===== src/rtl/stopwatch_pkg.sv =====
`default_nettype none
// ============================================================================
// Module      : stopwatch_pkg
// Description : Shared types and constants for the stopwatch sequencer.
//               Contains the controller state enum, edit_sel digit codes,
//               default prescaler divisors and small state helpers.
// Revision    : 1.0 - initial release
// ============================================================================
package stopwatch_pkg;

    typedef enum logic [2:0] {
        ST_DIR       = 3'd0,
        ST_SET_MIN   = 3'd1,
        ST_SET_TENS  = 3'd2,
        ST_SET_SEC   = 3'd3,
        ST_SET_TENTH = 3'd4,
        ST_RUN       = 3'd5,
        ST_DONE      = 3'd6
    } state_t;

    // Digit codes presented on edit_sel
    localparam logic [1:0] c_sel_min   = 2'd0;
    localparam logic [1:0] c_sel_tens  = 2'd1;
    localparam logic [1:0] c_sel_sec   = 2'd2;
    localparam logic [1:0] c_sel_tenth = 2'd3;

    // 100 MHz clock: 0.1 s count tick, 0.25 s blink half-period
    localparam int c_default_tick_div  = 10_000_000;
    localparam int c_default_blink_div = 25_000_000;
    localparam int c_default_cnt_w     = 25;

    function automatic logic is_set_state(input state_t s);
        return (s == ST_SET_MIN) || (s == ST_SET_TENS) ||
               (s == ST_SET_SEC) || (s == ST_SET_TENTH);
    endfunction

    function automatic logic [1:0] sel_of(input state_t s);
        logic [1:0] v;
        v = c_sel_min;
        case (s)
            ST_SET_TENS:  v = c_sel_tens;
            ST_SET_SEC:   v = c_sel_sec;
            ST_SET_TENTH: v = c_sel_tenth;
            default:      v = c_sel_min;
        endcase
        return v;
    endfunction

endpackage
`default_nettype wire


===== src/rtl/stopwatch_seq_ctrl_tick_gen.sv =====
`default_nettype none
// ============================================================================
// Module      : tick_gen
// Description : Prescaler counting enabled cycles 0..DIV-1 with synchronous
//               clear (priority over enable) and a one-cycle wrap flag.
// Ports       : clk, rst_n (async active-low), i_clr, i_en -> o_wrap
//               o_wrap is combinational: high in the cycle whose edge takes
//               the count from DIV-1 back to 0.
// Revision    : 1.0 - initial release
// ============================================================================
module tick_gen #(
    parameter int DIV   = 10,
    parameter int CNT_W = 4
) (
    input  logic clk,
    input  logic rst_n,
    input  logic i_clr,
    input  logic i_en,
    output logic o_wrap
);

    localparam logic [CNT_W-1:0] c_last = CNT_W'(DIV - 1);

    logic [CNT_W-1:0] r_cnt;

    assign o_wrap = i_en && !i_clr && (r_cnt == c_last);

    always_ff @(posedge clk or negedge rst_n) begin
        if (!rst_n) begin
            r_cnt <= '0;
        end else if (i_clr) begin
            r_cnt <= '0;
        end else if (i_en) begin
            r_cnt <= o_wrap ? '0 : r_cnt + CNT_W'(1);
        end
    end

endmodule
`default_nettype wire


===== src/rtl/stopwatch_seq_ctrl.sv =====
`default_nettype none
// ============================================================================
// Module      : stopwatch_seq_ctrl
// Description : Single-clock control FSM for the 4-digit stopwatch/timer.
//               Sequences DIR -> SET_MIN -> SET_TENS -> SET_SEC -> SET_TENTH
//               -> RUN -> DONE -> DIR and issues one-cycle command strobes
//               to the digit datapath. All outputs are registered.
// Ports       : in  : clk, rst_n, enter_p, inc_p, dir_p, en, at_limit
//               out : clr, digit_inc, edit_sel[1:0], editing, load_goal,
//                     tick, dir, dash, blank, done
// Revision    : 1.0 - initial release
// ============================================================================
module stopwatch_seq_ctrl
    import stopwatch_pkg::*;
#(
    parameter int TICK_DIV  = c_default_tick_div,
    parameter int BLINK_DIV = c_default_blink_div,
    parameter int CNT_W     = c_default_cnt_w
) (
    input  logic       clk,
    input  logic       rst_n,
    input  logic       enter_p,
    input  logic       inc_p,
    input  logic       dir_p,
    input  logic       en,
    input  logic       at_limit,
    output logic       clr,
    output logic       digit_inc,
    output logic [1:0] edit_sel,
    output logic       editing,
    output logic       load_goal,
    output logic       tick,
    output logic       dir,
    output logic       dash,
    output logic       blank,
    output logic       done
);

    state_t r_state;
    logic   r_init;        // first edge after reset release issues clr
    state_t w_next_set;
    logic   w_set_entry;
    logic   w_run_entry;
    logic   w_tick_en;
    logic   w_tick_wrap;
    logic   w_blink_wrap;

    // Successor of the current SET_* state on enter_p
    always_comb begin
        w_next_set = ST_RUN;
        case (r_state)
            ST_SET_MIN:  w_next_set = ST_SET_TENS;
            ST_SET_TENS: w_next_set = ST_SET_SEC;
            ST_SET_SEC:  w_next_set = ST_SET_TENTH;
            default:     w_next_set = ST_RUN;
        endcase
    end

    assign w_set_entry = !r_init && enter_p &&
                         ((r_state == ST_DIR) ||
                          (is_set_state(r_state) && (r_state != ST_SET_TENTH)));
    assign w_run_entry = !r_init && enter_p && (r_state == ST_SET_TENTH);
    // Pause (en=0) holds the prescaler so the sub-tick phase survives
    assign w_tick_en   = (r_state == ST_RUN) && en && !at_limit;

    tick_gen #(
        .DIV   (TICK_DIV),
        .CNT_W (CNT_W)
    ) u_tick_gen (
        .clk    (clk),
        .rst_n  (rst_n),
        .i_clr  (w_run_entry),
        .i_en   (w_tick_en),
        .o_wrap (w_tick_wrap)
    );

    tick_gen #(
        .DIV   (BLINK_DIV),
        .CNT_W (CNT_W)
    ) u_blink_gen (
        .clk    (clk),
        .rst_n  (rst_n),
        .i_clr  (w_set_entry),
        .i_en   (is_set_state(r_state)),
        .o_wrap (w_blink_wrap)
    );

    always_ff @(posedge clk or negedge rst_n) begin
        if (!rst_n) begin
            r_state   <= ST_DIR;
            r_init    <= 1'b1;
            clr       <= 1'b0;
            digit_inc <= 1'b0;
            load_goal <= 1'b0;
            tick      <= 1'b0;
            edit_sel  <= c_sel_min;
            editing   <= 1'b0;
            dir       <= 1'b0;
            dash      <= 1'b1;
            blank     <= 1'b0;
            done      <= 1'b0;
        end else begin
            clr       <= 1'b0;
            digit_inc <= 1'b0;
            load_goal <= 1'b0;
            tick      <= 1'b0;
            if (r_init) begin
                r_init <= 1'b0;
                clr    <= 1'b1;
            end else begin
                case (r_state)
                    ST_DIR: begin
                        if (dir_p) dir <= ~dir;
                        if (enter_p) begin
                            r_state  <= ST_SET_MIN;
                            clr      <= 1'b1;
                            editing  <= 1'b1;
                            edit_sel <= sel_of(ST_SET_MIN);
                            dash     <= 1'b0;
                            blank    <= 1'b0;
                        end
                    end
                    ST_SET_MIN, ST_SET_TENS, ST_SET_SEC, ST_SET_TENTH: begin
                        if (enter_p) begin
                            // enter wins over a same-cycle inc_p
                            r_state <= w_next_set;
                            blank   <= 1'b0;
                            if (w_next_set == ST_RUN) begin
                                editing   <= 1'b0;
                                load_goal <= 1'b1;
                            end else begin
                                edit_sel <= sel_of(w_next_set);
                            end
                        end else begin
                            if (inc_p)        digit_inc <= 1'b1;
                            if (w_blink_wrap) blank     <= ~blank;
                        end
                    end
                    ST_RUN: begin
                        // at_limit also gates the prescaler, so no tick here
                        if (at_limit) begin
                            r_state <= ST_DONE;
                            done    <= 1'b1;
                        end else if (w_tick_wrap) begin
                            tick <= 1'b1;
                        end
                    end
                    ST_DONE: begin
                        if (enter_p) begin
                            r_state <= ST_DIR;
                            done    <= 1'b0;
                            dash    <= 1'b1;
                            clr     <= 1'b1;
                        end
                    end
                    default: begin
                        r_state <= ST_DIR;
                        editing <= 1'b0;
                        dash    <= 1'b1;
                        blank   <= 1'b0;
                        done    <= 1'b0;
                    end
                endcase
            end
        end
    end

endmodule
`default_nettype wire


===== config.mk =====
export PLATFORM = asap7
export DESIGN_NAME = stopwatch_seq_ctrl
export DESIGN_NICKNAME = d
export VERILOG_FILES = /design/src/rtl/stopwatch_pkg.sv /design/src/rtl/stopwatch_seq_ctrl_tick_gen.sv /design/src/rtl/stopwatch_seq_ctrl.sv
export SDC_FILE = /design/constraint.sdc
export NUM_CORES = 1
export LEC_CHECK = 0
export BUFFER_PORTS_ARGS = -buffer_cell BUFx2_ASAP7_75t_R
export CORE_AREA = 1 1 10.4 10.6
export CORNER = TC
export DETAILED_ROUTE_END_ITERATION = 10
export DIE_AREA = 0 0 11.4 11.6
export GPL_TIMING_DRIVEN = 0
export PLACE_DENSITY = 0.86
export SYNTH_ARGS = -nofsm -noshare
export SYNTH_HDL_FRONTEND = slang
export SYNTH_SLANG_ARGS = --single-unit

===== constraint.sdc =====
# times in ps, capacitances in fF
create_clock -name clk -period 780 [get_ports clk]
set_input_delay 0 -clock clk [delete_from_list [all_inputs] [get_ports clk]]
set_output_delay 0 -clock clk [all_outputs]
set_load 1 [all_outputs]

==> flow_metrics.py, run 1 <==
metrics = {
    "routing": {
        "routedWlPerCell_um": 1.86,
        "m3_length_um": 587,
        "vias": 4249,
        "vias_per_cell": 7.23,
        "wirelength_mm": 1.09,
        "drc": 0,
        "wl_m2_um": 355,
        "dr_wl_m4_um": 113,
        "detailed_routing_iteration_count_for_the_pre_antenna_repair_pass": 4,
        "detailedRoute.firstIterationViolations": 145,
        "count_of_nets_left_with_antenna_violations_after_detail_routing": 0,
    },
    "timing": {
        "final.period_utilization_pct": 43.8,
        "slew-limit-headroom_pct": 7.56,
        "timing_max_transition_violations_final": 0,
        "post_route_hold_slack_ps": -4.08,
        "setup_slack_ps": 438,
        "timing.final.hold_violations": 7,
        "clock_skew_ps": 7.93,
        "max_freq_ghz": 2.93,
        "timing.final.crit_period_ps": 342,
        "timing_worst_slew_pin_value_ps": 296,
        "setup_total_negative_slack_ps": 0,
        "finalSetupViolCount": 0,
        "grt_setup_unrepaired": "no",
    },
    "synth": {
        "synth-seq-area-share_pct": 43.1,
        "register_bit_total_from_synthesis": 65,
        "synthFlopType": "DFFASRHQNx1_ASAP7_75t_R",
        "synth_async_reset_ratio_pct": 100,
        "synth_area_per_cell_um2": 0.141,
        "leading_cell_types_by_total_area_after_synthesis": "DFFASRHQNx1_ASAP7_75t_R, AND3x1_ASAP7_75t_R, OR4x1_ASAP7_75t_R",
        "post_synth_inst_count": 407,
        "synth_most_common_cell": "DFFASRHQNx1_ASAP7_75t_R",
        "syn-cell-area_um2": 57.2,
        "synth_top_area_share_pct": 43.1,
        "synth_largest_area_cell": "DFFASRHQNx1_ASAP7_75t_R",
        "count_of_warnings_emitted_by_yosys": 1,
        "yosys.cell_types.count": 34,
        "synth_commonest_cells": "DFFASRHQNx1_ASAP7_75t_R, INVx1_ASAP7_75t_R, AND3x1_ASAP7_75t_R",
    },
    "power": {
        "power_leakage_nw": 44.8,
        "power_density_nw_per_um2": 5630,
        "vdd.ir_drop.worst_uv": 1880,
    },
    "floorplanning": {
        "fp-row-count": 35,
        "initial_core_util_pct": 64.8,
        "chipWidth_um": 11.4,
        "io_pins": 18,
        "design.core.area_um2": 88.3,
        "die_h_um": 11.6,
        "design.die.area_um2": 132,
    },
    "setup_path": {
        "worst_ep_required_time_ps": 828,
        "worstSetupStartpointType": "register",
        "critPathKind": "register to register",
        "setup.worst_path.end_class": "register",
        "cp.arrival_ps": 389,
        "critPathMaxFanout": 10,
    },
    "run_status": {
        "violated_checks": "negative hold slack",
        "status": "finished, violations left",
    },
    "cts": {
        "cts_max_path_buffers": 2,
        "cts-resized-gates": 0,
        "cts.sinks": 65,
        "numCtsBuffers": 9,
        "worst_skew_pair.late_latency_ps": 68,
        "clock_tree.htree_level_count": 3,
        "cts_root_buffer": "BUFx2_ASAP7_75t_R",
        "cts.clk_slew.worst_paths_ps": 38,
        "tritoncts": "done",
    },
    "grt": {
        "grt_max_degree": 66,
        "grt_pass1_vias": 4040,
        "grt_util_all_layers_pct": 10.4,
        "grt_overflow": 0,
        "grt_first_pass_wirelength_mm": 1.84,
    },
    "run": {
        "max-cap-violations": 0,
    },
    "finish": {
        "postLayoutCoreUtil_pct": 74.7,
        "post_route_cells_drive_above_1_share_pct": 29.5,
        "area_taken_by_flip_flops_and_latches_um2": 24.6,
        "final_nets": 520,
        "stdcell_area_um2": 66.0,
        "multi_input_logic_area_um2": 28.7,
        "num-fill-cells": 436,
        "syn2layout_area_growth_pct": 15.3,
        "insertedDiodeCount": 0,
    },
    "placement": {
        "detailedPlace.worstSlack_ps": 449,
        "dpl.hpwl_um": 769,
        "placement.io_buffers": 16,
        "globalplace.congestion": 0.563,
        "place_area_um2": 63.2,
    },
    "hold_path": {
        "classification_of_the_worst_slack_hold_path": "input port to asynchronous set/reset pin",
    },
}
-- where the power goes --
group,switching (mW),internal (mW),total (mW)
clock,0.0419,0.0215,0.0633
sequential,0.0298,0.116,0.146
combinational,0.0810,0.0808,0.162
-- worst paths after layout --
check | slack (ps) | startpoint | cells past startpoint | end
setup / recovery | 438 | u_blink_gen.r_cnt[11] | 6 | blank
hold / removal | -4 | rst_n | 2 | u_tick_gen.r_cnt[11]
setup reg to reg | 438 | u_blink_gen.r_cnt[11] | 6 | blank
hold reg to reg | 68 | u_tick_gen.r_cnt[19] | 1 | u_tick_gen.r_cnt[19]
max in group asynchronous | 656 | rst_n | 2 | r_init
min in group clk | 6 | at_limit | 6 | tick
-- area by class of cell --
type | instances | area share (%)
clock buffer | 10 | 1.30
multi-input combinational | 274 | 43.5
inverter | 43 | 2.85
buffer | 23 | 2.89
tap | 70 | 3.09
sequential | 65 | 37.3
timing repair buffer | 31 | 3.42
clock inverter | 6 | 1.22
tie | 66 | 4.37
-- layer usage --
| metal | GRT usage (%) | up-vias | part of all wire [%] |
|---|---|---|---|
| M3 | 22.7 | 305 | 54 |
| M7 | 0 | - | 0 |
| M5 | 3.49 | 0 | 3.2 |
| M1 | - | 1596 | - |
| M2 | 22.4 | 2315 | 33 |
| M4 | 1.95 | 33 | 10 |
| M6 | 0 | 0 | 0 |
-- cells by family after synthesis --
family,after synthesis,share of synthesized area [%]
and+or+nand+nor,185,30.7
AOI/OAI and AO/OA,72,14.7
buffers and inverters,66,6.62
DFF,65,43.1
xor gates and xnor gates,17,4.76
other,2,0.153
-- through the flow --
stage | hold slack, ps | power (mW) | instances
2_1_floorplan | -26.7 | 0.281 | 471
3_3_place_gp | 18.7 | 0.304 | 557
3_5_place_dp | 19.2 | 0.307 | 557
4_1_cts | 0.413 | 0.370 | 587
5_1_grt | 2.30 | 0.384 | 588
6_report | -4.08 | 0.371 | 588
-- cell usage in the layout (no fill, tap or decap), types with 2 or more instances in the layout --
cell type	Yosys	layout
OR5x1_ASAP7_75t_R	14	14
OA211x2_ASAP7_75t_R	10	10
OA22x2_ASAP7_75t_R	8	8
BUFx2_ASAP7_75t_R	19	59
NAND2x1_ASAP7_75t_R	16	16
INVx1_ASAP7_75t_R	43	43
OR3x1_ASAP7_75t_R	26	26
XNOR2x2_ASAP7_75t_R	7	7
NOR3x1_ASAP7_75t_R	3	3
AO21x1_ASAP7_75t_R	13	13
OR4x1_ASAP7_75t_R	23	23
INVx4_ASAP7_75t_R	0	2
INVx6_ASAP7_75t_R	0	2
XOR2x2_ASAP7_75t_R	10	10
AND4x1_ASAP7_75t_R	12	12
AND5x1_ASAP7_75t_R	5	5
AND2x2_ASAP7_75t_R	20	20
TIEHIx1_ASAP7_75t_R	1	65
OR2x2_ASAP7_75t_R	11	11
OA21x2_ASAP7_75t_R	13	13
AND3x1_ASAP7_75t_R	36	36
DFFASRHQNx1_ASAP7_75t_R	65	65
NOR2x1_ASAP7_75t_R	17	17
AOI21x1_ASAP7_75t_R	2	2
BUFx6f_ASAP7_75t_R	3	3
OAI21x1_ASAP7_75t_R	19	19
AO32x1_ASAP7_75t_R	2	2
-- critical path: stages (launching register included) --
cell and delay [ps]:
DFFASRHQNx1_ASAP7_75t_R 83, OR4x1_ASAP7_75t_R 59, OR3x1_ASAP7_75t_R 38, OR4x2_ASAP7_75t_R 58, BUFx2_ASAP7_75t_R 39, NOR2x1_ASAP7_75t_R 15, AO221x1_ASAP7_75t_R 29
-- flip-flops by register name (all words and copies together), names as in the netlist --
| signal | flops |
|---|---|
| dash | 1 |
| clr | 1 |
| done | 1 |
| edit_sel | 2 |
| u_tick_gen.r_cnt | 25 |
| tick | 1 |
| load_goal | 1 |
| u_blink_gen.r_cnt | 25 |
| r_state | 3 |
| digit_inc | 1 |
| blank | 1 |
| dir | 1 |
| editing | 1 |
| r_init | 1 |
-- repair_timing --
action                    CTS  global route
setup buffers               0             0
hold buffers               14             1
hold endpoints to repair   76             1
(Power assumes the default switching activity.)
==> run 2, diff against run 1 <==
CORE_AREA = 1 1 11.3 11.5   (was 1 1 10.4 10.6)
DIE_AREA = 0 0 12.3 12.5   (was 0 0 11.4 11.6)
PLACE_DENSITY = 0.77   (was 0.86)
clock period = 290 ps   (was 780 ps; I/O delays follow)
==> run 2 against run 1 <==
  * Register-to-register slack got worse by 470 ps
  * Routed wire length increased by 7.3%
  * Combinational power rose to 3.2 times the previous value
  * Clock power grew to 2.6 times the previous value
  * Clock skew rose by 0.83 ps
  * The run ends with negative setup slack unresolved
  * Critical path depth stayed put
  * Cell area grew 7.2%
==> flow_metrics.py, run 2 (synthesis results as in run 1) <==
metrics = {
    "finish": {
        "mostFrequentLayoutCells": "DFFASRHQNx1_ASAP7_75t_R, TIEHIx1_ASAP7_75t_R, BUFx3_ASAP7_75t_R",
        "stdcell_count": 636,
        "post_route_cells_drive_above_1_share_pct": 36.4,
        "top_flop_regs": "u_blink_gen.r_cnt x25, u_tick_gen.r_cnt x25, r_state x3",
        "insertedDiodeCount": 0,
        "syn2layout_area_growth_pct": 23.7,
        "final_nets": 564,
    },
    "placement": {
        "detailedPlace.worstSlack_ps": -41.2,
        "globalplace.congestion": 0.530,
        "dpl.hpwl_um": 755,
        "dp.cells": 563,
        "placement.io_buffers": 16,
    },
    "cts": {
        "clock_tree.htree_level_count": 3,
        "tritoncts": "done",
        "numCtsBuffers": 9,
        "cts_max_path_buffers": 2,
        "cts.clk_slew.worst_paths_ps": 36,
        "cts_root_buffer": "BUFx2_ASAP7_75t_R",
        "worst_skew_pair.late_latency_ps": 65,
        "cts.sinks": 65,
    },
    "routing": {
        "vias_per_cell": 7.08,
        "detailed_routing_iteration_count_for_the_pre_antenna_repair_pass": 4,
        "drc": 0,
        "wl_m2_um": 416,
        "routedWlPerCell_um": 1.84,
        "vias": 4500,
        "count_of_nets_left_with_antenna_violations_after_detail_routing": 0,
        "dr_wl_m4_um": 114,
        "maxUsedRoutingLayer": "M5",
        "detailedRoute.firstIterationViolations": 91,
        "m3_length_um": 618,
        "wirelength_mm": 1.17,
    },
    "timing": {
        "timing.final.crit_period_ps": 317,
        "post_route_hold_slack_ps": 2.89,
        "timing_max_transition_violations_final": 0,
        "timing.final.hold_violations": 0,
        "grt_setup_unrepaired": "yes",
        "setup_slack_ps": -27.1,
        "max_freq_ghz": 3.15,
        "slew-limit-headroom_pct": 10.8,
        "final.period_utilization_pct": 109,
        "timing_worst_slew_pin_value_ps": 285,
        "finalSetupViolCount": 21,
        "clock_skew_ps": 8.76,
    },
    "setup_path": {
        "worst-r2r-cell-count": 6,
        "worst-r2r-setup-slack_ps": -27,
        "critical_path.reg2reg.endpoint": "u_blink_gen.r_cnt[18]",
        "setup.worst_path.end_class": "register",
        "r2r-start": "u_blink_gen.r_cnt[13]",
        "critPathKind": "register to register",
        "critPathMaxFanout": 7,
        "cp.arrival_ps": 375,
        "worstSetupStartpointType": "register",
        "worst_ep_required_time_ps": 348,
    },
    "grt": {
        "grt_first_pass_wirelength_mm": 1.94,
        "grt_max_degree": 66,
        "grt_overflow": 0,
        "grt_util_all_layers_pct": 9.75,
        "grt_pass1_vias": 4130,
    },
    "power": {
        "vdd.ir_drop.worst_uv": 7000,
        "power_leakage_nw": 54.7,
        "power_density_nw_per_um2": 15000,
        "power.total_mw": 1.06,
    },
    "floorplanning": {
        "chipWidth_um": 12.3,
        "io_pins": 18,
        "initial_core_util_pct": 54.4,
        "design.core.area_um2": 105,
        "die_h_um": 12.5,
        "design.die.area_um2": 154,
        "fp-row-count": 38,
    },
    "run_status": {
        "violated_checks": "negative setup slack",
        "status": "finished, violations left",
    },
    "hold_path": {
        "classification_of_the_worst_slack_hold_path": "input port to asynchronous set/reset pin",
    },
    "run": {
        "max-cap-violations": 0,
    },
}
run 2: changes by cell type in the layout (fill, tap and decap cells not counted), moves of 2 or more:
cell,delta
AND5x1_ASAP7_75t_R,-2
INVx2_ASAP7_75t_R,+2
BUFx8_ASAP7_75t_R,+2
AND5x2_ASAP7_75t_R,+2
INVx1_ASAP7_75t_R,-2
INVx4_ASAP7_75t_R,-2
INVx6_ASAP7_75t_R,-2
BUFx2_ASAP7_75t_R,-12
BUFx3_ASAP7_75t_R,+50
BUFx6f_ASAP7_75t_R,+6
run 2: worst max-delay path, cell delays in order, from the launching register on:
cell                     delay [ps]
DFFASRHQNx1_ASAP7_75t_R          78
OR4x1_ASAP7_75t_R                48
OR3x1_ASAP7_75t_R                35
OR4x2_ASAP7_75t_R                61
BUFx6f_ASAP7_75t_R               27
OA211x2_ASAP7_75t_R              34
OA22x2_ASAP7_75t_R               26
run 2: repair_timing:
| action | CTS | global route |
|---|---|---|
| gates resized for setup | 18 | 5 |
| setup buffers | 40 | 8 |
| pin swaps | 22 | 16 |
| hold buffers | 13 | 0 |
| cloned | 1 | 0 |
| endpoints found under the setup margin | 46 | 28 |
| hold endpoints to repair | 31 | 0 |
run 2: worst max path at each step:
stage / endpoint / slack (ps) / depth (start not counted) / startpoint
3_3_place_gp: blank / -40 / 6 / u_blink_gen.r_cnt[11]
3_5_place_dp: blank / -41 / 6 / u_blink_gen.r_cnt[11]
2_1_floorplan: u_blink_gen.r_cnt[18] / -18 / 7 / u_blink_gen.r_cnt[1]
6_report: u_blink_gen.r_cnt[18] / -27 / 6 / u_blink_gen.r_cnt[13]
4_1_cts: u_blink_gen.r_cnt[18] / -27 / 8 / u_blink_gen.r_cnt[0]
5_1_grt: u_blink_gen.r_cnt[18] / -29 / 6 / u_blink_gen.r_cnt[13]
run 2: cell type report:
type | instances | area (um2)
Tap cell | 76 | 2.22
Fill cell | 510 | 34.5
Timing Repair Buffer | 78 | 6.50
Clock buffer | 12 | 1.21
Inverter | 43 | 1.91
Multi-Input combinational cell | 274 | 29.2
Tie cell | 66 | 2.89
Buffer | 20 | 2.04
Clock inverter | 2 | 0.146
Sequential cell | 65 | 24.6
run 2: metrics by stage:
step / cell area (um2) / utilization, % / setup TNS (ps)
finish: 70.8 / 67.2 / -214
global placement: 63.6 / 60.4 / -577
floorplan: 60.2 / - / -113
detailed placement: 63.6 / 60.4 / -643
global route: 70.8 / 67.2 / -308
CTS: 70.2 / 66.7 / -292
run 2: layer usage:
metal | global-route usage, % | vias up
M2 | 22.0 | 2468
M4 | 2.23 | 36
M1 | - | 1682
M7 | 0 | -
M5 | 2.23 | 0
M6 | 0 | 0
M3 | 20.9 | 314
run 2: where the power goes:
part / switching [mW] / total [mW] / internal (mW) / leakage, nW
logic: 0.255 / 0.523 / 0.268 / 42.6
registers: 0.0590 / 0.372 / 0.313 / 10.5
clock network: 0.0924 / 0.164 / 0.0711 / 1.55
total: 0.407 / 1.06 / 0.652 / 54.7
==> run 3, diff against run 2 <==
BUFFER_PORTS_ARGS = unset   (was -buffer_cell BUFx2_ASAP7_75t_R)
CORE_AREA = 1 1 11.2 11.4   (was 1 1 11.3 11.5)
DIE_AREA = 0 0 12.2 12.4   (was 0 0 12.3 12.5)
DONT_BUFFER_PORTS = 1   (was unset)
PLACE_DENSITY = 0.76   (was 0.77)
==> run 3 against run 2 <==
  * The run ends with negative hold slack, negative setup slack unresolved
  * Fmax increased by 3.1%
  * Register-to-register slack improved by 9 ps
  * Final cell count increased by 2.5%
  * Cell area increased by 3.3%
==> flow_metrics.py, run 3 (synthesis results as in run 1) <==
metrics = {
    "setup_path": {
        "critPathMaxFanout": 6,
        "worst-r2r-setup-slack_ps": -18,
        "cp.arrival_ps": 369,
        "timing.critical_path.slowest_cell_delay_ps": 77,
        "critPathTopFamily": "simple AND/OR/NAND/NOR gates",
        "worstSetupStartpointType": "register",
        "critical-path-slowest-cell": "DFFASRHQNx1_ASAP7_75t_R",
        "critPathKind": "register to register",
        "worst_ep_required_time_ps": 351,
        "setup.worst_path.end_class": "register",
        "path_cells": "OR4x1 -> OR3x1 -> OR4x2 -> BUFx6f -> OA211x2 -> OA22x2",
        "critPathBufInv": 1,
    },
    "placement": {
        "globalplace.congestion": 0.527,
        "placement.io_buffers": 0,
        "dp.cells": 547,
        "dpl.hpwl_um": 748,
        "detailedPlace.worstSlack_ps": -37.7,
    },
    "finish": {
        "top_flop_regs": "u_blink_gen.r_cnt x25, u_tick_gen.r_cnt x25, r_state x3",
        "final_nets": 578,
        "post_route_cells_drive_above_1_share_pct": 38.7,
        "commonest_non_fill_non_tap_cell_in_the_layout": "BUFx3_ASAP7_75t_R",
        "insertedDiodeCount": 0,
        "mostFrequentLayoutCells": "BUFx3_ASAP7_75t_R, DFFASRHQNx1_ASAP7_75t_R, TIEHIx1_ASAP7_75t_R",
        "num-fill-cells": 489,
        "stdcell_count": 652,
        "syn2layout_area_growth_pct": 27.7,
    },
    "timing": {
        "final.period_utilization_pct": 106,
        "timing.final.crit_period_ps": 308,
        "slew-limit-headroom_pct": 60.7,
        "timing.final.hold_violations": 1,
        "finalSetupViolCount": 26,
        "grt_setup_unrepaired": "yes",
        "timing_max_transition_violations_final": 0,
        "setup_slack_ps": -17.7,
        "post_route_hold_slack_ps": -1.07,
        "max_freq_ghz": 3.25,
        "clock_skew_ps": 8.36,
        "timing_worst_slew_pin_value_ps": 126,
    },
    "floorplanning": {
        "design.die.area_um2": 151,
        "io_pins": 18,
        "fp-row-count": 38,
        "chipWidth_um": 12.2,
        "initial_core_util_pct": 54.9,
        "die_h_um": 12.4,
        "design.core.area_um2": 104,
    },
    "grt": {
        "grt_util_all_layers_pct": 9.76,
        "grt_max_degree": 66,
        "grt_overflow": 0,
        "grt_first_pass_wirelength_mm": 1.93,
        "grt_pass1_vias": 4126,
    },
    "power": {
        "power_density_nw_per_um2": 14600,
        "power_leakage_nw": 59.2,
        "vdd.ir_drop.worst_uv": 6570,
    },
    "routing": {
        "count_of_nets_left_with_antenna_violations_after_detail_routing": 0,
        "vias": 4635,
        "detailed_routing_iteration_count_for_the_pre_antenna_repair_pass": 4,
        "wirelength_mm": 1.23,
        "detailedRoute.firstIterationViolations": 72,
        "vias_per_cell": 7.11,
        "routedWlPerCell_um": 1.88,
        "drc": 0,
    },
    "hold_path": {
        "classification_of_the_worst_slack_hold_path": "input port to asynchronous set/reset pin",
    },
    "cts": {
        "tritoncts": "done",
        "clock_tree.htree_level_count": 3,
        "worst_skew_pair.late_latency_ps": 67,
        "cts.clk_slew.worst_paths_ps": 38,
        "cts.sinks": 65,
        "cts_root_buffer": "BUFx2_ASAP7_75t_R",
        "cts_max_path_buffers": 2,
        "numCtsBuffers": 9,
    },
    "run": {
        "max-cap-violations": 0,
    },
    "run_status": {
        "violated_checks": "negative hold slack, negative setup slack",
        "status": "finished, violations left",
    },
}
==> run 3: path summary, 6_finish.rpt <==
path,startpoint,endpoint,cells past startpoint
max,u_blink_gen.r_cnt[14],u_blink_gen.r_cnt[18],6
min,rst_n,u_tick_gen.r_cnt[3],5
max reg2reg,u_blink_gen.r_cnt[14],u_blink_gen.r_cnt[18],6
min reg2reg,u_tick_gen.r_cnt[19],u_tick_gen.r_cnt[19],1
max in group asynchronous,rst_n,dash,5
min in group clk,en,u_tick_gen.r_cnt[6],4
==> run 3: repair_timing <==
item | in CTS | in global routing
setup endpoints to repair | 44 | 39
hold buffers | 25 | 0
hold endpoints to repair | 81 | 0
cloned | 0 | 1
pin swaps | 20 | 17
setup buffers | 41 | 25
==> run 3: layout make-up <==
cell class	instances	area, um2	share of cell area [%]
multi-input combinational	274	29.5	40.3
sequential	65	24.6	33.7
timing repair buffer	92	8.33	11.4
tie	66	2.89	3.95
tap	76	2.22	3.03
buffer	20	2.11	2.89
inverter	43	1.92	2.63
clock inverter	7	0.860	1.18
clock buffer	9	0.656	0.898
==> run 3: routing by layer <==
layer | routed length [um] | GRT usage, %
M2 | 418 | 21.3
M3 | 664 | 21.5
M4 | 113 | 1.82
M5 | 31 | 2.93
M6 | 0 | 0
M7 | 0 | 0
==> run 3: power by group <==
| group | internal (mW) | total [mW] | leakage, nW | switching (mW) |
|---|---|---|---|---|
| Clock | 0.0445 | 0.155 | 1.40 | 0.111 |
| Combinational | 0.282 | 0.548 | 47.3 | 0.266 |
| Sequential | 0.312 | 0.367 | 10.5 | 0.0542 |
==> run 3: through the flow <==
stage / TNS [ps] / area, um2 / utilization (%) / power, mW / hold WS, ps
2_1_floorplan: -113 / 60.2 / - / 0.756 / -26.7
3_3_place_gp: -561 / 62.4 / 59.9 / 0.800 / -18.3
3_5_place_dp: -591 / 62.4 / 59.9 / 0.807 / -18.4
4_1_cts: -373 / 70.3 / 67.5 / 1.03 / 2.79
5_1_grt: -378 / 73.1 / 70.2 / 1.11 / 0.0421
6_report: -216 / 73.1 / 70.2 / 1.07 / -1.07
==> run 3: worst register-to-register path, delay by kind of cell (launching register included) <==
kind | cells | stage delay, ps
AOI/OAI and AO/OA | 2 | 63
buffers and inverters | 1 | 27
DFF | 1 | 77
and+or+nand+nor | 3 | 139
